This design was run with modified .lib files in place of the original ASAP7 PDK's. Gate delays, capacitances and power were changed (see the excerpt below), so these are not the results of the original ASAP7. The PDK's .lef, .gds and wire RC files are unchanged.

File: src/rtl/adsr_envelope.sv
// adsr_envelope: per-voice ADSR envelope generator with shared-multiplier handshake.
// Optional `define ENV_EXP_DECAY_EN selects piecewise-exponential decay/release.
module adsr_envelope #(
    parameter int unsigned NUM_VOICES = 3,
    parameter int unsigned ACC_W      = 24
) (
    input  logic       clk_i,
    input  logic       rst_ni,
    input  logic       env_start_i,
    input  logic [1:0] voice_idx_i,
    input  logic       gate_i,
    input  logic [3:0] attack_i,
    input  logic [3:0] decay_i,
    input  logic [3:0] sustain_i,
    input  logic [3:0] release_i,
    input  logic       mult_ready_i,
    output logic       mult_start_o,
    output logic [7:0] env_o,
    output logic       env_ready_o,
    output logic       env_busy_o
);

    localparam logic [2:0] S_IDLE  = 3'd0;
    localparam logic [2:0] S_LOAD  = 3'd1;
    localparam logic [2:0] S_CALC  = 3'd2;
    localparam logic [2:0] S_WRITE = 3'd3;
    localparam logic [2:0] S_MWAIT = 3'd4;
    localparam logic [2:0] S_DONE  = 3'd5;

    localparam logic [1:0] PH_ATTACK  = 2'd0;
    localparam logic [1:0] PH_DECAY   = 2'd1;
    localparam logic [1:0] PH_SUSTAIN = 2'd2;
    localparam logic [1:0] PH_RELEASE = 2'd3;

    function automatic logic [17:0] inc_a(input logic [3:0] r);
        logic [17:0] v;
        case (r)
            4'd0:    v = 18'd167117;
            4'd1:    v = 18'd41779;
            4'd2:    v = 18'd20890;
            4'd3:    v = 18'd13926;
            4'd4:    v = 18'd8796;
            4'd5:    v = 18'd5968;
            4'd6:    v = 18'd4915;
            4'd7:    v = 18'd4178;
            4'd8:    v = 18'd3342;
            4'd9:    v = 18'd1337;
            4'd10:   v = 18'd668;
            4'd11:   v = 18'd418;
            4'd12:   v = 18'd334;
            4'd13:   v = 18'd111;
            4'd14:   v = 18'd67;
            default: v = 18'd42;
        endcase
        return v;
    endfunction

    // Attack increment divided by three, rounded down.
    function automatic logic [17:0] inc_dr(input logic [3:0] r);
        logic [17:0] v;
        case (r)
            4'd0:    v = 18'd55705;
            4'd1:    v = 18'd13926;
            4'd2:    v = 18'd6963;
            4'd3:    v = 18'd4642;
            4'd4:    v = 18'd2932;
            4'd5:    v = 18'd1989;
            4'd6:    v = 18'd1638;
            4'd7:    v = 18'd1392;
            4'd8:    v = 18'd1114;
            4'd9:    v = 18'd445;
            4'd10:   v = 18'd222;
            4'd11:   v = 18'd139;
            4'd12:   v = 18'd111;
            4'd13:   v = 18'd37;
            4'd14:   v = 18'd22;
            default: v = 18'd14;
        endcase
        return v;
    endfunction

    logic [2:0]       r_state;
    logic [1:0]       r_idx;
    logic             r_gate;
    logic [3:0]       r_att;
    logic [3:0]       r_dec;
    logic [3:0]       r_sus;
    logic [3:0]       r_rel;
    logic [1:0]       r_phase;
    logic [ACC_W-1:0] r_acc;
    logic             r_gprev;
    logic [1:0]       r_nphase;
    logic [ACC_W-1:0] r_nacc;
    logic [7:0]       r_env;
    logic             r_mstart;
    logic             r_eready;
    logic             r_busy;

    logic [1:0]       r_v_phase [NUM_VOICES];
    logic [ACC_W-1:0] r_v_acc   [NUM_VOICES];
    logic             r_v_gprev [NUM_VOICES];

    logic             w_valid;
    logic [1:0]       w_rd_phase;
    logic [ACC_W-1:0] w_rd_acc;
    logic             w_rd_gprev;
    logic [1:0]       w_gphase;
    logic [1:0]       w_nphase;
    logic [ACC_W-1:0] w_nacc;
    logic [ACC_W-1:0] w_sus;
    logic [17:0]      w_step;
    logic [2:0]       w_sh;
    logic [ACC_W:0]   w_sum;
    logic [ACC_W:0]   w_dif;

    assign w_valid = (32'(r_idx) < NUM_VOICES);
    assign w_sus   = {r_sus, r_sus, {(ACC_W-8){1'b0}}};

    always_comb begin
        w_rd_phase = PH_RELEASE;
        w_rd_acc   = '0;
        w_rd_gprev = 1'b0;
        for (int i = 0; i < NUM_VOICES; i++) begin
            if (32'(r_idx) == 32'(i)) begin
                w_rd_phase = r_v_phase[i];
                w_rd_acc   = r_v_acc[i];
                w_rd_gprev = r_v_gprev[i];
            end
        end
    end

`ifdef ENV_EXP_DECAY_EN
    logic [7:0] w_lvl;
    assign w_lvl = r_acc[ACC_W-1 -: 8];

    always_comb begin
        if (w_lvl >= 8'h5D)      w_sh = 3'd0;
        else if (w_lvl >= 8'h36) w_sh = 3'd1;
        else if (w_lvl >= 8'h1A) w_sh = 3'd2;
        else if (w_lvl >= 8'h0E) w_sh = 3'd3;
        else if (w_lvl >= 8'h06) w_sh = 3'd4;
        else                     w_sh = 3'd5;
    end
`else
    assign w_sh = 3'd0;
`endif

    // Gate edges override the stored phase before the rate step is applied.
    always_comb begin
        w_gphase = r_phase;
        if (r_gate && !r_gprev)
            w_gphase = PH_ATTACK;
        else if (!r_gate && r_gprev)
            w_gphase = PH_RELEASE;
    end

    assign w_step = inc_dr((w_gphase == PH_RELEASE) ? r_rel : r_dec) >> w_sh;
    assign w_sum  = {1'b0, r_acc} + (ACC_W+1)'(inc_a(r_att));
    assign w_dif  = {1'b0, r_acc} - (ACC_W+1)'(w_step);

    always_comb begin
        w_nacc   = r_acc;
        w_nphase = w_gphase;
        unique case (w_gphase)
            PH_ATTACK: begin
                if (w_sum[ACC_W]) begin
                    w_nacc   = '1;
                    w_nphase = PH_DECAY;
                end else begin
                    w_nacc = w_sum[ACC_W-1:0];
                end
            end
            PH_DECAY: begin
                if (w_dif[ACC_W] || (w_dif[ACC_W-1:0] <= w_sus)) begin
                    w_nacc   = w_sus;
                    w_nphase = PH_SUSTAIN;
                end else begin
                    w_nacc = w_dif[ACC_W-1:0];
                end
            end
            PH_SUSTAIN: begin
                if (r_acc > w_sus)
                    w_nphase = PH_DECAY;
            end
            default: begin
                w_nacc = w_dif[ACC_W] ? '0 : w_dif[ACC_W-1:0];
            end
        endcase
    end

    always_ff @(posedge clk_i or negedge rst_ni) begin
        if (!rst_ni) begin
            r_state  <= S_IDLE;
            r_idx    <= 2'd0;
            r_gate   <= 1'b0;
            r_att    <= 4'd0;
            r_dec    <= 4'd0;
            r_sus    <= 4'd0;
            r_rel    <= 4'd0;
            r_phase  <= PH_RELEASE;
            r_acc    <= '0;
            r_gprev  <= 1'b0;
            r_nphase <= PH_RELEASE;
            r_nacc   <= '0;
            r_env    <= 8'd0;
            r_mstart <= 1'b0;
            r_eready <= 1'b0;
            r_busy   <= 1'b0;
            for (int i = 0; i < NUM_VOICES; i++) begin
                r_v_phase[i] <= PH_RELEASE;
                r_v_acc[i]   <= '0;
                r_v_gprev[i] <= 1'b0;
            end
        end else begin
            unique case (r_state)
                S_IDLE: begin
                    if (env_start_i) begin
                        r_idx   <= voice_idx_i;
                        r_gate  <= gate_i;
                        r_att   <= attack_i;
                        r_dec   <= decay_i;
                        r_sus   <= sustain_i;
                        r_rel   <= release_i;
                        r_busy  <= 1'b1;
                        r_state <= S_LOAD;
                    end
                end
                S_LOAD: begin
                    r_phase <= w_rd_phase;
                    r_acc   <= w_rd_acc;
                    r_gprev <= w_rd_gprev;
                    r_state <= S_CALC;
                end
                S_CALC: begin
                    r_nacc   <= w_nacc;
                    r_nphase <= w_nphase;
                    r_env    <= w_valid ? w_nacc[ACC_W-1 -: 8] : 8'd0;
                    r_mstart <= 1'b1;
                    r_state  <= S_WRITE;
                end
                S_WRITE: begin
                    r_mstart <= 1'b0;
                    for (int i = 0; i < NUM_VOICES; i++) begin
                        if (32'(r_idx) == 32'(i)) begin
                            r_v_phase[i] <= r_nphase;
                            r_v_acc[i]   <= r_nacc;
                            r_v_gprev[i] <= r_gate;
                        end
                    end
                    r_state <= S_MWAIT;
                end
                S_MWAIT: begin
                    if (mult_ready_i) begin
                        r_eready <= 1'b1;
                        r_state  <= S_DONE;
                    end
                end
                S_DONE: begin
                    r_eready <= 1'b0;
                    r_busy   <= 1'b0;
                    r_state  <= S_IDLE;
                end
                default: r_state <= S_IDLE;
            endcase
        end
    end

    assign mult_start_o = r_mstart;
    assign env_o        = r_env;
    assign env_ready_o  = r_eready;
    assign env_busy_o   = r_busy;

endmodule
File: config.mk
export PLATFORM = asap7
export DESIGN_NAME = adsr_envelope
export DESIGN_NICKNAME = d
export VERILOG_FILES = /design/src/rtl/adsr_envelope.sv
export SDC_FILE = /design/constraint.sdc
export NUM_CORES = 1
export LEC_CHECK = 0
export BUFFER_PORTS_ARGS = -buffer_cell BUFx2_ASAP7_75t_R
export CAP_MARGIN = 5
export CELL_PAD_IN_SITES_DETAIL_PLACEMENT = 1
export CELL_PAD_IN_SITES_GLOBAL_PLACEMENT = 1
export CORE_MARGIN = 0.75
export CORE_UTILIZATION = 56
export CORNER = WC
export CTS_BUF_LIST = BUFx16f_ASAP7_75t_R
export DETAILED_ROUTE_END_ITERATION = 10
export HOLD_SLACK_MARGIN = 2.0
export PLACE_DENSITY = 0.95
export SLEW_MARGIN = 0
export SYNTH_ARGS = -nofsm -noshare
export SYNTH_HDL_FRONTEND = slang
export SYNTH_SLANG_ARGS = --single-unit
export WC_NLDM_LIB_FILES = /design/modified/asap7sc7p5t_AO_RVT_SS_nldm_211120.lib /design/modified/asap7sc7p5t_INVBUF_RVT_SS_nldm_220122.lib /design/modified/asap7sc7p5t_OA_RVT_SS_nldm_211120.lib /design/modified/asap7sc7p5t_SIMPLE_RVT_SS_nldm_211120.lib /design/modified/asap7sc7p5t_SEQ_RVT_SS_nldm_220123.lib
File: constraint.sdc
# times in ps, capacitances in fF
create_clock -name clk_i -period 2010 [get_ports clk_i]
set_input_delay 201 -clock clk_i [delete_from_list [all_inputs] [get_ports clk_i]]
set_output_delay 201 -clock clk_i [all_outputs]
set_load 2 [all_outputs]
File: asap7_excerpts/config.mk
# From asap7/config.mk (excerpt)
# The design's config.mk overrides what is set with ?=.
export DONT_USE_CELLS          = *x1p*_ASAP7* *xp*_ASAP7*
export DONT_USE_CELLS          += SDF* ICG*
export MIN_ROUTING_LAYER       ?= M2
export MIN_CLK_ROUTING_LAYER   ?= M4
export MAX_ROUTING_LAYER       ?= M7
File: asap7_excerpts/tech.lef
# From asap7/lef/asap7_tech_1x_201209.lef (excerpt)
LAYER M1
  TYPE ROUTING ;
  DIRECTION VERTICAL ;
  PITCH 0.036 ;
  WIDTH 0.018 ;
END M1
LAYER M2
  TYPE ROUTING ;
  DIRECTION HORIZONTAL ;
  WIDTH 0.018 ;
  PITCH 0.045 0.036 ;
END M2
LAYER M3
  TYPE ROUTING ;
  DIRECTION VERTICAL ;
  PITCH 0.036 ;
  WIDTH 0.018 ;
END M3
LAYER M4
  TYPE ROUTING ;
  DIRECTION HORIZONTAL ;
  PITCH 0.048 ;
  WIDTH 0.024 ;
END M4
LAYER M5
  TYPE ROUTING ;
  DIRECTION VERTICAL ;
  PITCH 0.048 ;
  WIDTH 0.024 ;
END M5
LAYER M6
  TYPE ROUTING ;
  DIRECTION HORIZONTAL ;
  PITCH 0.064 ;
  WIDTH 0.032 ;
END M6
LAYER M7
  TYPE ROUTING ;
  DIRECTION VERTICAL ;
  PITCH 0.064 ;
  WIDTH 0.032 ;
  TYPE ROUTING ;
  DIRECTION VERTICAL ;
END M7
# From asap7/lef/asap7sc7p5t_28_R_1x_220121a.lef (excerpt)
SITE asap7sc7p5t
  CLASS CORE ;
  SIZE 0.054 BY 0.270 ;
END asap7sc7p5t
File: asap7_excerpts/setRC.tcl
# From asap7/setRC.tcl (excerpt)
# Resistance in kohm and capacitance in fF, per um of wire. Final timing uses extracted values instead.
set_layer_rc -layer M2 -resistance 4.62311E-02 -capacitance 1.84542E-01
set_layer_rc -layer M3 -resistance 3.63251E-02 -capacitance 1.53955E-01
set_layer_rc -layer M4 -resistance 2.03083E-02 -capacitance 1.89434E-01
set_layer_rc -layer M5 -resistance 1.93005E-02 -capacitance 1.71593E-01
set_layer_rc -layer M6 -resistance 1.18619E-02 -capacitance 1.76146E-01
set_layer_rc -layer M7 -resistance 1.25311E-02 -capacitance 1.47030E-01
set_wire_rc -signal -resistance 3.23151E-02 -capacitance 1.73323E-01
set_wire_rc -clock -resistance 5.13971E-02 -capacitance 1.44549E-01
File: asap7_excerpts/modified/cells.lib
/* modified .lib (not the original values) */
/* An excerpt, not the whole library; the values are the modified ones that the flow read. Cells:
   for some kinds of gate, the type with the most instances after synthesis of run 1. It also covers
   part of the worst setup path after layout of run 1. Some of that path's arcs have their delay
   table, with only the index points near the path's slews and loads. Of an arc's conditions, only
   those that set its delay on the path are kept. The other tables are samples, cut to their first
   index points. Units and nominal conditions, the same in each file, are given once. Everything
   else is left out. */
/* /design/modified/asap7sc7p5t_AO_RVT_SS_nldm_211120.lib (modified) */
library (asap7sc7p5t_AO_RVT_SS_nldm_211120) {
  delay_model : table_lookup;
  capacitive_load_unit (1,ff);
  leakage_power_unit : "1pW";
  time_unit : "1ps";
  voltage_unit : "1V";
  input_threshold_pct_fall : 50;
  input_threshold_pct_rise : 50;
  nom_voltage : 0.63;
  output_threshold_pct_fall : 50;
  output_threshold_pct_rise : 50;
  slew_lower_threshold_pct_fall : 10;
  slew_lower_threshold_pct_rise : 10;
  slew_upper_threshold_pct_fall : 90;
  slew_upper_threshold_pct_rise : 90;
  lu_table_template (delay_template_7x7_x1) {
    variable_1 : input_net_transition;
    variable_2 : total_output_net_capacitance;
  }
  power_lut_template (power_template_7x7_x1) {
    variable_1 : input_transition_time;
    variable_2 : total_output_net_capacitance;
  }
  cell (AO32x1_ASAP7_75t_R) {
    area : 0.11664;
    pin (Y) {
      direction : output;
      function : "(A1 * A2 * A3) + (B1 * B2)";
      timing () {
        related_pin : "A1";
        timing_sense : positive_unate;
        timing_type : combinational;
        when : "(A2 * A3 * B1 * !B2)";
        cell_rise (delay_template_7x7_x1) {
          index_1 ("40, 80");
          index_2 ("5.76, 11.52");
          values ( \
            "55.4812, 81.814", \
            "62.3925, 88.7543" \
          );
        }
      }
    }
    pin (A1) {
      direction : input;
      capacitance : 0.392262;
    }
    pin (A2) {
      direction : input;
      capacitance : 0.321597;
    }
    pin (A3) {
      direction : input;
      capacitance : 0.362169;
    }
    pin (B1) {
      direction : input;
      capacitance : 0.348929;
    }
    pin (B2) {
      direction : input;
      capacitance : 0.313399;
    }
  }
  cell (AOI21x1_ASAP7_75t_R) {
    area : 0.11664;
    leakage_power () {
      value : 2423.75;
    }
    pin (Y) {
      direction : output;
      function : "(!A1 * !B) + (!A2 * !B)";
      internal_power () {
        related_pin : "B";
        when : "(!A1 * !A2)";
        rise_power (power_template_7x7_x1) {
          index_1 ("5, 10, 20");
          index_2 ("0.36, 0.72");
          values ( \
            "0.282919, 0.286384", \
            "0.278044, 0.279881", \
            "0.272416, 0.274225" \
          );
        }
      }
    }
    pin (A1) {
      direction : input;
      capacitance : 0.864738;
    }
    pin (A2) {
      direction : input;
      capacitance : 0.743696;
    }
    pin (B) {
      direction : input;
      capacitance : 0.895734;
    }
  }
}
/* /design/modified/asap7sc7p5t_INVBUF_RVT_SS_nldm_220122.lib (modified) */
library (asap7sc7p5t_INVBUF_RVT_SS_nldm_211120) {
  lu_table_template (delay_template_7x7_x1) {
    variable_1 : input_net_transition;
    variable_2 : total_output_net_capacitance;
  }
  cell (BUFx2_ASAP7_75t_R) {
    area : 0.0729;
    leakage_power () {
      value : 1376.71;
    }
    pin (Y) {
      direction : output;
      function : "A";
      timing () {
        related_pin : "A";
        timing_sense : positive_unate;
        timing_type : combinational;
        cell_rise (delay_template_7x7_x1) {
          index_1 ("5, 10, 20");
          index_2 ("1.44, 2.88");
          values ( \
            "14.8883, 18.1199", \
            "16.0456, 19.2916", \
            "18.2372, 21.4539" \
          );
        }
      }
    }
    pin (A) {
      direction : input;
      capacitance : 0.460915;
    }
  }
  cell (INVx1_ASAP7_75t_R) {
    area : 0.04374;
    leakage_power () {
      value : 473.796;
    }
    pin (Y) {
      direction : output;
      function : "!A";
      timing () {
        related_pin : "A";
        timing_sense : negative_unate;
        timing_type : combinational;
        cell_rise (delay_template_7x7_x1) {
          index_1 ("20, 40");
          index_2 ("0.72, 1.44");
          values ( \
            "12.7764, 16.8242", \
            "16.9409, 22.534" \
          );
        }
      }
    }
    pin (A) {
      direction : input;
      capacitance : 0.538252;
    }
  }
}
/* /design/modified/asap7sc7p5t_OA_RVT_SS_nldm_211120.lib (modified) */
library (asap7sc7p5t_OA_RVT_SS_nldm_211120) {
  lu_table_template (delay_template_7x7_x1) {
    variable_1 : input_net_transition;
    variable_2 : total_output_net_capacitance;
  }
  cell (OA21x2_ASAP7_75t_R) {
    area : 0.10206;
    leakage_power () {
      value : 1672.11;
    }
    pin (Y) {
      direction : output;
      function : "(A1 * B) + (A2 * B)";
    }
    pin (A1) {
      direction : input;
      capacitance : 0.436054;
    }
    pin (A2) {
      direction : input;
      capacitance : 0.461485;
    }
    pin (B) {
      direction : input;
      capacitance : 0.451867;
    }
  }
  cell (OAI22x1_ASAP7_75t_R) {
    area : 0.1458;
    pin (Y) {
      direction : output;
      function : "(!A1 * !A2) + (!B1 * !B2)";
      timing () {
        related_pin : "B2";
        timing_sense : negative_unate;
        timing_type : combinational;
        when : "(A1 * A2 * !B1)";
        cell_rise (delay_template_7x7_x1) {
          index_1 ("40, 80, 160");
          index_2 ("0.72, 1.44");
          values ( \
            "18.4053, 21.8527", \
            "23.6514, 28.1959", \
            "30.4425, 36.4492" \
          );
        }
      }
    }
    pin (A1) {
      direction : input;
      capacitance : 0.838417;
    }
    pin (A2) {
      direction : input;
      capacitance : 0.956071;
    }
    pin (B1) {
      direction : input;
      capacitance : 0.765148;
    }
    pin (B2) {
      direction : input;
      capacitance : 0.882699;
    }
  }
}
/* /design/modified/asap7sc7p5t_SIMPLE_RVT_SS_nldm_211120.lib (modified) */
library (asap7sc7p5t_SIMPLE_RVT_SS_nldm_211120) {
  lu_table_template (delay_template_7x7_x1) {
    variable_1 : input_net_transition;
    variable_2 : total_output_net_capacitance;
  }
  power_lut_template (power_template_7x7_x1) {
    variable_1 : input_transition_time;
    variable_2 : total_output_net_capacitance;
  }
  cell (AND2x2_ASAP7_75t_R) {
    area : 0.08748;
    leakage_power () {
      value : 2958.58;
    }
    pin (Y) {
      direction : output;
      function : "(A * B)";
      internal_power () {
        related_pin : "B";
        rise_power (power_template_7x7_x1) {
          index_1 ("5, 10");
          index_2 ("1.44, 2.88");
          values ( \
            "0.151344, 0.157939", \
            "0.149494, 0.155651" \
          );
        }
      }
    }
    pin (A) {
      direction : input;
      capacitance : 0.380372;
    }
    pin (B) {
      direction : input;
      capacitance : 0.41683;
    }
  }
  cell (AND3x1_ASAP7_75t_R) {
    area : 0.08748;
    pin (Y) {
      direction : output;
      function : "(A * B * C)";
      timing () {
        related_pin : "B";
        timing_sense : positive_unate;
        timing_type : combinational;
        cell_rise (delay_template_7x7_x1) {
          index_1 ("20, 40, 80");
          index_2 ("0.72, 1.44");
          values ( \
            "36.6142, 42.3714", \
            "41.2376, 46.9636", \
            "48.7287, 54.6964" \
          );
        }
      }
    }
    pin (A) {
      direction : input;
      capacitance : 0.466368;
    }
    pin (B) {
      direction : input;
      capacitance : 0.434463;
    }
    pin (C) {
      direction : input;
      capacitance : 0.433792;
    }
  }
  cell (FAx1_ASAP7_75t_R) {
    area : 0.20412;
    pin (CON) {
      direction : output;
      function : "(!A * !B) + (!A * !CI) + (!B * !CI)";
      timing () {
        related_pin : "CI";
        timing_sense : negative_unate;
        timing_type : combinational;
        when : "(A * !B)";
        cell_fall (delay_template_7x7_x1) {
          index_1 ("10, 20");
          index_2 ("0.72, 1.44");
          values ( \
            "15.998, 20.8303", \
            "18.4122, 23.2114" \
          );
        }
      }
    }
    pin (SN) {
      direction : output;
      function : "(A * B * !CI) + (A * !B * CI) + (!A * B * CI) + (!A * !B * !CI)";
    }
    pin (A) {
      direction : input;
      capacitance : 1.53009;
    }
    pin (B) {
      direction : input;
      capacitance : 1.67419;
    }
    pin (CI) {
      direction : input;
      capacitance : 1.27045;
    }
  }
  cell (MAJx2_ASAP7_75t_R) {
    area : 0.13122;
    leakage_power () {
      value : 3686.19;
    }
    pin (Y) {
      direction : output;
      function : "(A * B) + (A * C) + (B * C)";
    }
    pin (A) {
      direction : input;
      capacitance : 0.505851;
    }
    pin (B) {
      direction : input;
      capacitance : 0.952069;
    }
    pin (C) {
      direction : input;
      capacitance : 0.803185;
    }
  }
  cell (NAND2x1_ASAP7_75t_R) {
    area : 0.08748;
    leakage_power () {
      value : 795.522;
    }
    pin (Y) {
      direction : output;
      function : "(!A) + (!B)";
    }
    pin (A) {
      direction : input;
      capacitance : 0.897152;
    }
    pin (B) {
      direction : input;
      capacitance : 0.896711;
    }
  }
  cell (NAND3x1_ASAP7_75t_R) {
    area : 0.16038;
    pin (Y) {
      direction : output;
      function : "(!A) + (!B) + (!C)";
      timing () {
        related_pin : "C";
        timing_sense : negative_unate;
        timing_type : combinational;
        cell_rise (delay_template_7x7_x1) {
          index_1 ("20, 40, 80, 160");
          index_2 ("0.72, 1.44");
          values ( \
            "27.7686, 33.1579", \
            "35.7537, 41.142", \
            "48.8905, 55.792", \
            "67.1725, 76.728" \
          );
        }
      }
    }
    pin (A) {
      direction : input;
      capacitance : 1.16914;
    }
    pin (B) {
      direction : input;
      capacitance : 1.13598;
    }
    pin (C) {
      direction : input;
      capacitance : 1.0857;
    }
  }
  cell (NOR2x1_ASAP7_75t_R) {
    area : 0.08748;
    leakage_power () {
      value : 1203.75;
    }
    pin (Y) {
      direction : output;
      function : "(!A * !B)";
      timing () {
        related_pin : "A";
        timing_sense : negative_unate;
        timing_type : combinational;
        cell_rise (delay_template_7x7_x1) {
          index_1 ("5, 10");
          index_2 ("0.72, 1.44");
          values ( \
            "8.64571, 11.5288", \
            "9.65762, 12.5621" \
          );
        }
      }
    }
    pin (A) {
      direction : input;
      capacitance : 0.808576;
    }
    pin (B) {
      direction : input;
      capacitance : 0.821862;
    }
  }
  cell (OR3x1_ASAP7_75t_R) {
    area : 0.08748;
    leakage_power () {
      value : 1333.93;
    }
    pin (Y) {
      direction : output;
      function : "(A) + (B) + (C)";
    }
    pin (A) {
      direction : input;
      capacitance : 0.554671;
    }
    pin (B) {
      direction : input;
      capacitance : 0.516012;
    }
    pin (C) {
      direction : input;
      capacitance : 0.516538;
    }
  }
  cell (OR3x2_ASAP7_75t_R) {
    area : 0.10206;
    pin (Y) {
      direction : output;
      function : "(A) + (B) + (C)";
      timing () {
        related_pin : "B";
        timing_sense : positive_unate;
        timing_type : combinational;
        cell_fall (delay_template_7x7_x1) {
          index_1 ("40, 80");
          index_2 ("1.44, 2.88, 5.76, 11.52");
          values ( \
            "61.7944, 68.3486, 78.7096, 95.7525", \
            "70.7363, 77.3494, 87.7824, 104.863" \
          );
        }
      }
    }
    pin (A) {
      direction : input;
      capacitance : 0.555237;
    }
    pin (B) {
      direction : input;
      capacitance : 0.513848;
    }
    pin (C) {
      direction : input;
      capacitance : 0.543679;
    }
  }
  cell (TIEHIx1_ASAP7_75t_R) {
    area : 0.04374;
    leakage_power () {
      value : 1.16238;
    }
    pin (H) {
      direction : output;
      function : "1";
    }
  }
  cell (XNOR2x2_ASAP7_75t_R) {
    area : 0.16038;
    leakage_power () {
      value : 4723.14;
    }
    pin (Y) {
      direction : output;
      function : "(A * B) + (!A * !B)";
      timing () {
        related_pin : "B";
        timing_sense : negative_unate;
        timing_type : combinational;
        when : "!A";
        cell_rise (delay_template_7x7_x1) {
          index_1 ("20, 40");
          index_2 ("1.44, 2.88");
          values ( \
            "46.3131, 51.4902", \
            "51.8812, 57.0672" \
          );
        }
      }
    }
    pin (A) {
      direction : input;
      capacitance : 0.75784;
    }
    pin (B) {
      direction : input;
      capacitance : 0.721384;
    }
  }
}
/* /design/modified/asap7sc7p5t_SEQ_RVT_SS_nldm_220123.lib (modified) */
library (asap7sc7p5t_SEQ_RVT_SS_nldm_220123) {
  lu_table_template (delay_template_7x7) {
    variable_1 : input_net_transition;
    variable_2 : total_output_net_capacitance;
  }
  power_lut_template (passive_power_template_7x1) {
    variable_1 : input_transition_time;
  }
  cell (DFFASRHQNx1_ASAP7_75t_R) {
    area : 0.37908;
    leakage_power () {
      value : 3363.69;
    }
    pin (QN) {
      direction : output;
      function : "IQN";
      timing () {
        related_pin : "CLK";
        timing_sense : non_unate;
        timing_type : rising_edge;
        cell_fall (delay_template_7x7) {
          index_1 ("10, 20");
          index_2 ("1.44, 2.88, 5.76");
          values ( \
            "93.3826, 107.865, 128.812", \
            "97.1343, 111.622, 132.578" \
          );
        }
      }
    }
    pin (CLK) {
      direction : input;
      capacitance : 0.334166;
      internal_power () {
        when : "(!D * !RESETN * !SETN * !QN)";
        rise_power (passive_power_template_7x1) {
          index_1 ("5, 10");
          values ( \
            "0.267458, 0.265477" \
          );
        }
      }
    }
    pin (D) {
      direction : input;
      capacitance : 0.406414;
    }
    pin (RESETN) {
      direction : input;
      capacitance : 0.542099;
    }
    pin (SETN) {
      direction : input;
      capacitance : 0.790336;
    }
    ff (IQN,IQNN) {
      clear : "!SETN";
      clocked_on : "CLK";
      next_state : "!D";
      preset : "!RESETN";
    }
  }
}
The following results are with the modified .lib, not the original.
---- Cells and area after synthesis of run 1, for the excerpt's cell types ----
cells by type
  cell              number  area of all instances (um^2)
  DFFASRHQNx1       167     63.306
  AND2x2            140     12.247
  AOI21x1           125     14.580
  OA21x2            109     11.125
  BUFx2             106     7.727
  INVx1             98      4.287
  AND3x1            69      6.036
  XNOR2x2           67      10.745
  NAND2x1           65      5.686
  NOR2x1            44      3.849
  OR3x1             37      3.237
  MAJx2             19      2.493
  AO32x1            12      1.400
  OAI22x1           11      1.604
  NAND3x1           9       1.443
  FAx1              4       0.816
  OR3x2             1       0.102
  TIEHIx1           1       0.044
  other types (32)  393     47.283
  total             1477    198.011

---- Cell delays on the worst setup path of the routed design of run 1 ----
Loads are pin plus wire capacitance. Wire resistance can move a delay away from a plain table lookup.
start of the path
  kind .................................... register to register
  clock arrival at the launching flip-flop .. 49.0 ps
arc by arc
  cell         pins       edge in and out  wire delay to the input (ps)  slew at the input (ps)  output load (fF)  arc delay (ps)  output arrival (ps)
  DFFASRHQNx1  CLK to QN  rise to fall     0.0                           11.2                    3.41              112.0           161.0
  OR3x2        B to Y     fall to fall     0.4                           67.6                    4.52              80.3            241.8
  AOI21x1      A2 to Y    fall to rise     0.3                           41.8                    7.39              47.1            289.2
  OA21x2       A2 to Y    rise to rise     0.2                           85.8                    30.13             92.7            382.1
  AND2x2       A to Y     rise to rise     2.3                           156.9                   1.49              54.1            438.4
  AO22x1       B1 to Y    rise to rise     0.2                           22.0                    2.53              33.4            471.9
  AND2x2       B to Y     rise to rise     0.2                           33.6                    1.40              36.2            508.3
  FAx1         CI to CON  rise to fall     0.1                           18.1                    1.39              22.4            530.8
  INVx1        A to Y     fall to rise     0.1                           39.8                    0.81              17.6            548.5
  AOI221x1     C to Y     rise to fall     0.1                           20.0                    1.09              15.8            564.3
  NAND3x1      C to Y     fall to rise     0.1                           51.0                    1.09              42.3            606.7
  AO221x1      A1 to Y    rise to rise     0.1                           44.3                    5.29              58.1            664.9
  AO211x2      A1 to Y    rise to rise     1.2                           61.8                    5.56              51.0            717.1
  AND3x1       B to Y     rise to rise     1.5                           36.7                    0.81              41.1            759.8
  XNOR2x2      B to Y     rise to fall     0.1                           23.1                    3.84              64.5            824.4
  XNOR2x2      B to Y     fall to rise     0.5                           33.3                    1.77              51.1            876.0
  AND5x1       A to Y     rise to rise     0.1                           22.3                    1.34              57.9            934.0
  AO221x1      A2 to Y    rise to rise     0.1                           32.5                    3.40              45.2            979.3
  AO32x1       A1 to Y    rise to rise     0.7                           42.0                    10.58             76.8            1056.8
  AOI211x1     A2 to Y    rise to fall     2.3                           117.6                   2.85              54.0            1113.0
  OAI22x1      B2 to Y    fall to rise     0.7                           62.5                    1.05              23.2            1136.9
at the end point
  data arrival time ....................... 1137.0 ps
  data required time ...................... 2019.0 ps
  slack ................................... 882.0 ps

The following results are with the modified .lib, not the original.
==> results.md, run 1 <==
- Status: completed
- Final number of setup-violating endpoints: 0
- Kind of path behind the tightest hold check: reg2reg
- Summed negative setup slack over all endpoints: 0 ps
- Ant diodes: 0
- Commonest cells after routing, fill and taps aside: DFFASRHQNx1_ASAP7_75t_R, TIEHIx1_ASAP7_75t_R, AND2x2_ASAP7_75t_R, AOI21x1_ASAP7_75t_R, AO21x1_ASAP7_75t_R
- MaxCap Viol Count: 0
- Via count of the first global-routing pass: between 10000 and 15000
- Count of port buffers added during placement: 33
- Global route total overflow: 0
- DR DRC count: 0
- Nature of the critical path endpoint: flip-flop
- Hold-fix buffers, CTS: 0
- Final ANT Viol Nets: 0
- Max Freq: about 890 MHz
- Post-synthesis instance area: 198 um^2
- Number of core rows: between 60 and 70
- Clk root buf: BUFx16f_ASAP7_75t_R
- Number of synthesis warnings: 1
- Least-Margin Pin Slew: around 280 ps
- Routed WL: approximately 5300 um
- Clock-pin slew on the worst setup and hold paths: 11 ps
- Unrepaired setup endpoints after global routing: false
- Floorplan die height: around 20 um
- HPWL after DPL: around 3700 um
- Number of nets in the finished design: 1624
- Via density per instance: ~9
- Data required time of the worst path: just over 2000 ps
- Count of final hold-check violations: 0
- Die width: 20.3 um
- Number of buffers between clock root and the deepest sink: 2
- Mean routed wirelength per cell: ~3.1 um
- Maximum fanout encountered on the critical timing path: 45
- Post-layout worst setup margin: 882 ps
- Initial cell density of the core: a little under three fifths
- Pins over their slew limit: 0
- Final RePlAce weighted congestion: 0.598
- Wire length of the first global-routing pass: 8030 um
- Critical path data arrival time: between 1000 and 1500 ps
- Sequential element share of the synthesized area: a little under a third
- Fin crit period: between 1000 and 1500 ps
- Later-pin clock latency in the skew report: a little over 50 ps
- Setup bufs post-CTS: 0
- Placeable core region: about 350 um^2
- Iteration count of the initial detailed-routing pass: 4
- Unique cell type count in the Yosys netlist: 50
- Avg Inst Size Synth: around 0.13 um^2
- Die outline area: a little over 400 um^2
- Remaining max-slew budget at the tightest pin: approximately 14%
- Flops & latches, synth: around 170
- Number of placed I/O pins: 34
- Pin count of the biggest net entering global routing: approximately 100
- Fraction of final layout cells with drive strength greater than 1: 31.9%
- Worst setup skew after layout: about 8.2 ps
- Total Routing Usage GR: approximately 16%
- TritonCTS clock tree: done
- Count of H-tree levels built during CTS: 4
- Cells resized by post-CTS repair: 0
- Total CTS buffers: 17
- CP Class: reg2reg
- Async set-or-reset flop fraction in the synthesized netlist: 100%
- Period utilization: between 50 and 60%
- Sort of element at the start of the critical path: flip-flop
- 1st-iter DRT viols: approximately 430
- Routed via count: about 16000
- Relative area change from synthesis to final layout: 6.52%
- Post-Syn Instances: roughly 1500
- Setup slack at placement: slightly above 900 ps
- Most used flip-flop cell after synthesis: DFFASRHQNx1_ASAP7_75t_R
- CTS Sinks: between 150 and 200
## cells by family after synthesis
family	share of synthesized area (%)
AOI/OAI and AO/OA	32.4
adders and majority gates	1.67
buffers and inverters	6.86
xor gates and xnor gates	6.84
DFF	32.0
other	0.0221
and+or+nand+nor	20.2
## per-layer routing
| layer | global-route usage, % | routed length, um | up-vias |
|---|---|---|---|
| M4 | 3.05 | 635 | 94 |
| M7 | 0 | 0 | - |
| M1 | - | - | 5330 |
| M6 | 0 | 0 | 0 |
| M3 | 35.0 | 2890 | 1301 |
| M5 | 2.87 | 107 | 0 |
| M2 | 34.8 | 1710 | 8873 |
## critical path, stage by stage (launching register included)
cell	delay [ps]
DFFASRHQNx1_ASAP7_75t_R	112
OR3x2_ASAP7_75t_R	80
AOI21x1_ASAP7_75t_R	47
OA21x2_ASAP7_75t_R	93
AND2x2_ASAP7_75t_R	54
AO22x1_ASAP7_75t_R	33
AND2x2_ASAP7_75t_R	36
FAx1_ASAP7_75t_R	22
INVx1_ASAP7_75t_R	18
AOI221x1_ASAP7_75t_R	16
NAND3x1_ASAP7_75t_R	42
AO221x1_ASAP7_75t_R	58
AO211x2_ASAP7_75t_R	51
AND3x1_ASAP7_75t_R	41
XNOR2x2_ASAP7_75t_R	64
XNOR2x2_ASAP7_75t_R	51
AND5x1_ASAP7_75t_R	58
AO221x1_ASAP7_75t_R	45
AO32x1_ASAP7_75t_R	77
AOI211x1_ASAP7_75t_R	54
OAI22x1_ASAP7_75t_R	23
## sequential cells by signal (all words and copies together), names as in the netlist, 2 cells and up
name	cells
r_att	4
r_dec	4
env_o	8
r_v_acc	72
r_rel	4
r_idx	2
r_v_gprev	3
r_sus	4
r_nacc	24
r_nphase	2
r_phase	2
r_state	3
r_acc	24
r_v_phase	6
## final timing paths
check | startpoint | slack (ps) | end | depth (start not counted)
setup / recovery | r_gprev | 882 | env_o[5] | 20
hold / removal | r_v_acc[56] | 73 | r_v_acc[56] | 1
setup reg to reg | r_gprev | 882 | env_o[5] | 20
hold reg to reg | r_v_acc[56] | 73 | r_v_acc[56] | 1
max in group asynchronous | rst_ni | 1635 | r_nphase[1] | 2
min in group asynchronous | rst_ni | 163 | r_v_acc[55] | 1
## synthesized netlist by cell type, types with 2 or more instances
| cell | instances | share of area [%] |
|---|---|---|
| AOI22x1_ASAP7_75t_R | 11 | 0.81 |
| AND3x1_ASAP7_75t_R | 69 | 3.0 |
| NOR3x1_ASAP7_75t_R | 4 | 0.32 |
| AND2x2_ASAP7_75t_R | 140 | 6.2 |
| OAI22x1_ASAP7_75t_R | 11 | 0.81 |
| OR4x1_ASAP7_75t_R | 12 | 0.62 |
| BUFx6f_ASAP7_75t_R | 4 | 0.29 |
| AO211x2_ASAP7_75t_R | 8 | 0.94 |
| AO21x1_ASAP7_75t_R | 119 | 5.3 |
| NOR2x1_ASAP7_75t_R | 44 | 1.9 |
| XNOR2x1_ASAP7_75t_R | 5 | 0.44 |
| AO22x1_ASAP7_75t_R | 15 | 0.99 |
| AOI211x1_ASAP7_75t_R | 15 | 1.3 |
| AO31x2_ASAP7_75t_R | 3 | 0.35 |
| XNOR2x2_ASAP7_75t_R | 67 | 5.4 |
| OA21x2_ASAP7_75t_R | 109 | 5.6 |
| OR2x2_ASAP7_75t_R | 14 | 0.62 |
| OR3x1_ASAP7_75t_R | 37 | 1.6 |
| AO222x2_ASAP7_75t_R | 2 | 0.18 |
| NAND3x1_ASAP7_75t_R | 9 | 0.73 |
| MAJx2_ASAP7_75t_R | 19 | 1.3 |
| DFFASRHQNx1_ASAP7_75t_R | 167 | 32 |
| XOR2x2_ASAP7_75t_R | 12 | 0.97 |
| AOI21x1_ASAP7_75t_R | 125 | 7.4 |
| OA211x2_ASAP7_75t_R | 38 | 2.2 |
| AOI221x1_ASAP7_75t_R | 4 | 0.41 |
| AND5x1_ASAP7_75t_R | 8 | 0.47 |
| OA22x2_ASAP7_75t_R | 5 | 0.37 |
| NAND2x1_ASAP7_75t_R | 65 | 2.9 |
| BUFx3_ASAP7_75t_R | 10 | 0.44 |
| AND4x1_ASAP7_75t_R | 22 | 1.1 |
| AO221x1_ASAP7_75t_R | 43 | 3.2 |
| OA33x2_ASAP7_75t_R | 3 | 0.22 |
| AND2x4_ASAP7_75t_R | 2 | 0.15 |
| OAI21x1_ASAP7_75t_R | 21 | 1.2 |
| OR5x1_ASAP7_75t_R | 5 | 0.29 |
| AO32x1_ASAP7_75t_R | 12 | 0.71 |
| BUFx2_ASAP7_75t_R | 106 | 3.9 |
| FAx1_ASAP7_75t_R | 4 | 0.41 |
| INVx1_ASAP7_75t_R | 98 | 2.2 |
## through the flow
stage,hold WS (ps),instances,instance area (um^2),util [%]
2_1_floorplan,71.0,1643,205,-
3_3_place_gp,72.5,1716,204,58.4
3_5_place_dp,73.6,1716,204,58.4
4_1_cts,73.8,1748,211,60.2
5_1_grt,75.7,1748,211,60.2
6_report,73.1,1748,211,60.2
## cell type report
type / count / area (um^2)
Timing Repair Buffer: 56 / 4.45
Fill cell: 2491 / 139
Clock buffer: 17 / 5.45
Multi-Input combinational cell: 1090 / 121
Inverter: 98 / 4.30
Sequential cell: 167 / 63.3
Clock inverter: 15 / 1.01
Tie cell: 167 / 7.30
Tap cell: 138 / 4.02
Power of run 1 is left out: the tool's default activity adds up to more than one toggle a clock period on the data nets, which glitch-free logic cannot reach.
==> inputs of run 2 (changes only) <==
ABC_AREA = 1   (was not set)
CORE_UTILIZATION = 51   (was 56)
PLACE_DENSITY = 0.93   (was 0.95)
clock period = 1100 ps   (was 2010 ps; I/O delays follow)
The following results are with the modified .lib, not the original.
==> run 2 against run 1 <==
Critical path depth up 8; final cell count down 1.9%; critical path type unchanged; global-route usage down 2.7 points; flip-flop and latch count unchanged; worst hold slack worse by 9.8 ps; final area down 5.3%.
==> results.md, run 2 <==
- Sort of element at the start of the critical path: flip-flop
- Placeable core region: ~360 um^2
- Wire length of the first global-routing pass: about 7000 um
- Die width: between 20 and 25 um
- Global Route M4 Usage: under 10%
- TritonCTS clock tree: done
- Register-to-register path setup slack: 157 ps
- Pins over their slew limit: 0
- Pin count of the biggest net entering global routing: 107
- Summed negative setup slack over all endpoints: 0 ps
- Hold-fix buffers, CTS: 0
- Relative area change from synthesis to final layout: 7.75%
- M3 layer usage reported by global route: 29.4%
- Fin crit period: between 900 and 1000 ps
- Number of buffers between clock root and the deepest sink: 2
- Placed Cells: around 1700
- 1st-iter DRT viols: around 300
- CP max-delay cell: DFFASRHQNx1_ASAP7_75t_R
- Maximum fanout encountered on the critical timing path: 19
- HPWL after DPL: 3330 um
- M3 WL: around 2500 um
- Post-synthesis instance area: approximately 190 um^2
- Kind of path behind the tightest hold check: in2async
- Total Routing Usage GR: 13.0%
- Worst reg2reg path depth: 28
- Most used flip-flop cell after synthesis: DFFASRHQNx1_ASAP7_75t_R
- Avg Inst Size Synth: between 0.1 and 0.15 um^2
- Dominant cell by count in the synthesized netlist: NOR2x1_ASAP7_75t_R
- Setup bufs post-CTS: 0
- Remaining max-slew budget at the tightest pin: between 20% and 30%
- Largest regs: r_v_acc: 72 flops, r_acc: 24 flops, r_nacc: 24 flops
- CTS Sinks: 167
- DR DRC count: 0
- Commonest cells post-synth: NOR2x1_ASAP7_75t_R, INVx1_ASAP7_75t_R, DFFASRHQNx1_ASAP7_75t_R
- Area fraction of the dominant cell type after synthesis: roughly a third
- Period utilization: around 86%
- Simple-gate area share of the yosys netlist: a little over a fifth
- Final number of setup-violating endpoints: 0
- Clock-pin slew on the worst setup and hold paths: 12 ps
- Fill cell count: 2516
- Number of placed I/O pins: 34
- Routed WL: around 4500 um
- Flops & latches, synth: around 170
- Floorplan die height: ~21 um
- Count of port buffers added during placement: 33
- Final ANT Viol Nets: 0
- Global route total overflow: 0
- Number of core rows: 70
- Mean routed wirelength per cell: approximately 2.6 um
- GRT busiest layer: M3
- Later-pin clock latency in the skew report: 55 ps
- Wire length the detailed router placed on M2: roughly 1600 um
- Crit path top cell by count: NOR2x1_ASAP7_75t_R
- Share of the synthesized area in compound gates (AO/OA/AOI/OAI): about 34%
- Data required time of the worst path: around 1100 ps
- Synth area leaders: DFFASRHQNx1_ASAP7_75t_R, NOR2x1_ASAP7_75t_R, AOI21x1_ASAP7_75t_R, OAI21x1_ASAP7_75t_R, OA21x2_ASAP7_75t_R
- Total CTS buffers: 17
- Most frequent standard cell in the layout excluding fill and tap cells: NOR2x1_ASAP7_75t_R
- Global Route M2 Usage: ~28%
- Post-Syn Instances: roughly 1400
- Critical path data arrival time: 956 ps
- Number of nets in the finished design: 1590
- Final RePlAce weighted congestion: roughly 0.60
- Worst setup path startpoint: r_gate
- CP Class: reg2reg
- Fraction of final layout cells with drive strength greater than 1: 18.6%
- Nature of the critical path endpoint: flip-flop
- Unrepaired setup endpoints after global routing: false
- Count of H-tree levels built during CTS: 4
- Via density per instance: between 7 and 8
- Highest cell delay on the worst timing path: around 120 ps
- Area share of xor/xnor cells in the synthesized design: 0.865%
- Status: completed
- MaxCap Viol Count: 0
- Sequential element share of the synthesized area: 34.2%
- Via count of the first global-routing pass: approximately 13000
- Routed via count: between 10000 and 15000
- Clk root buf: BUFx16f_ASAP7_75t_R
- Initial cell density of the core: ~52%
- Cell taking the most area after synthesis: DFFASRHQNx1_ASAP7_75t_R
- Die outline area: 423 um^2
- Async set-or-reset flop fraction in the synthesized netlist: 100%
- Unique cell type count in the Yosys netlist: 39
- Source of the worst register-to-register timing path: r_gate
- Max Freq: approximately 1100 MHz
- Max reg flops: 72
- Worst setup skew after layout: about 12 ps
- Non-filler cells in the finished layout: roughly 1700
- M4 wire length: approximately 370 um
- Ant diodes: 0
- Cells resized by post-CTS repair: 0
- Top reg by flops: r_v_acc
- Count of final hold-check violations: 0
- Commonest cells after routing, fill and taps aside: NOR2x1_ASAP7_75t_R, DFFASRHQNx1_ASAP7_75t_R, TIEHIx1_ASAP7_75t_R, INVx1_ASAP7_75t_R, AOI21x1_ASAP7_75t_R
- Crit path capture: r_nacc[6]
- Number of synthesis warnings: 1
- Combinational family with the most area after synthesis: compound AO/OA/AOI/OAI gates
- Least-Margin Pin Slew: between 200 and 250 ps
- Endpoint of the worst register-to-register path: r_nacc[6]
- Fraction of the mapped netlist area in adder cells: 0.865%
- Iteration count of the initial detailed-routing pass: 4
==> run 2: routing by layer <==
metal / up-vias / part of all wire [%]
M1: 4859 / -
M2: 7805 / 35
M3: 771 / 55
M4: 88 / 8.3
M5: 2 / 1.8
M6: 0 / 0
M7: - / 0
==> run 2: worst min-delay path by stage <==
stage	from	end	slack (ps)	depth (start not counted)
after CTS	rst_ni	r_v_acc[47]	67	1
after global placement	r_v_acc[10]	r_v_acc[10]	84	2
after detailed placement	r_v_acc[19]	r_v_acc[19]	85	2
after floorplan	rst_ni	r_nphase[0]	66	0
after global routing	rst_ni	r_v_acc[47]	67	1
final	rst_ni	r_v_acc[47]	63	1
==> run 2: layout make-up <==
cell class	instances	area (um^2)	area share (%)
multi-input combinational	987	107	53.5
clock buffer	17	5.45	2.73
inverter	178	8.02	4.02
tie	167	7.30	3.66
sequential	167	63.3	31.7
timing repair buffer	45	3.53	1.77
tap	140	4.08	2.04
clock inverter	14	1.27	0.635
==> run 2: worst max-delay path: cells and delay by family, from the launching register on <==
kind,cells,cell delay [ps]
AO/OA/AOI/OAI,10,330
adder cells (fa/ha/maj),1,28
buffers and inverters,5,114
flip-flops,1,122
AND/OR/NAND/NOR,12,293
==> run 2: per-stage QoR <==
step	utilization, %	hold slack, ps	area, um^2	setup WS, ps
after floorplan	-	66.3	193	361
after global placement	53.7	83.8	193	201
after detailed placement	53.7	85.1	193	170
after CTS	55.6	66.5	200	167
after global routing	55.6	67.0	200	123
final	55.6	63.3	200	157
==> run 2: kinds of logic after synthesis <==
group,count (synthesis)
simple gates,418
other cells,1
flops,167
buf+inv,262
fa+ha+maj,10
xor+xnor,10
compound gates,549
Power of run 2 is left out for the same reason.
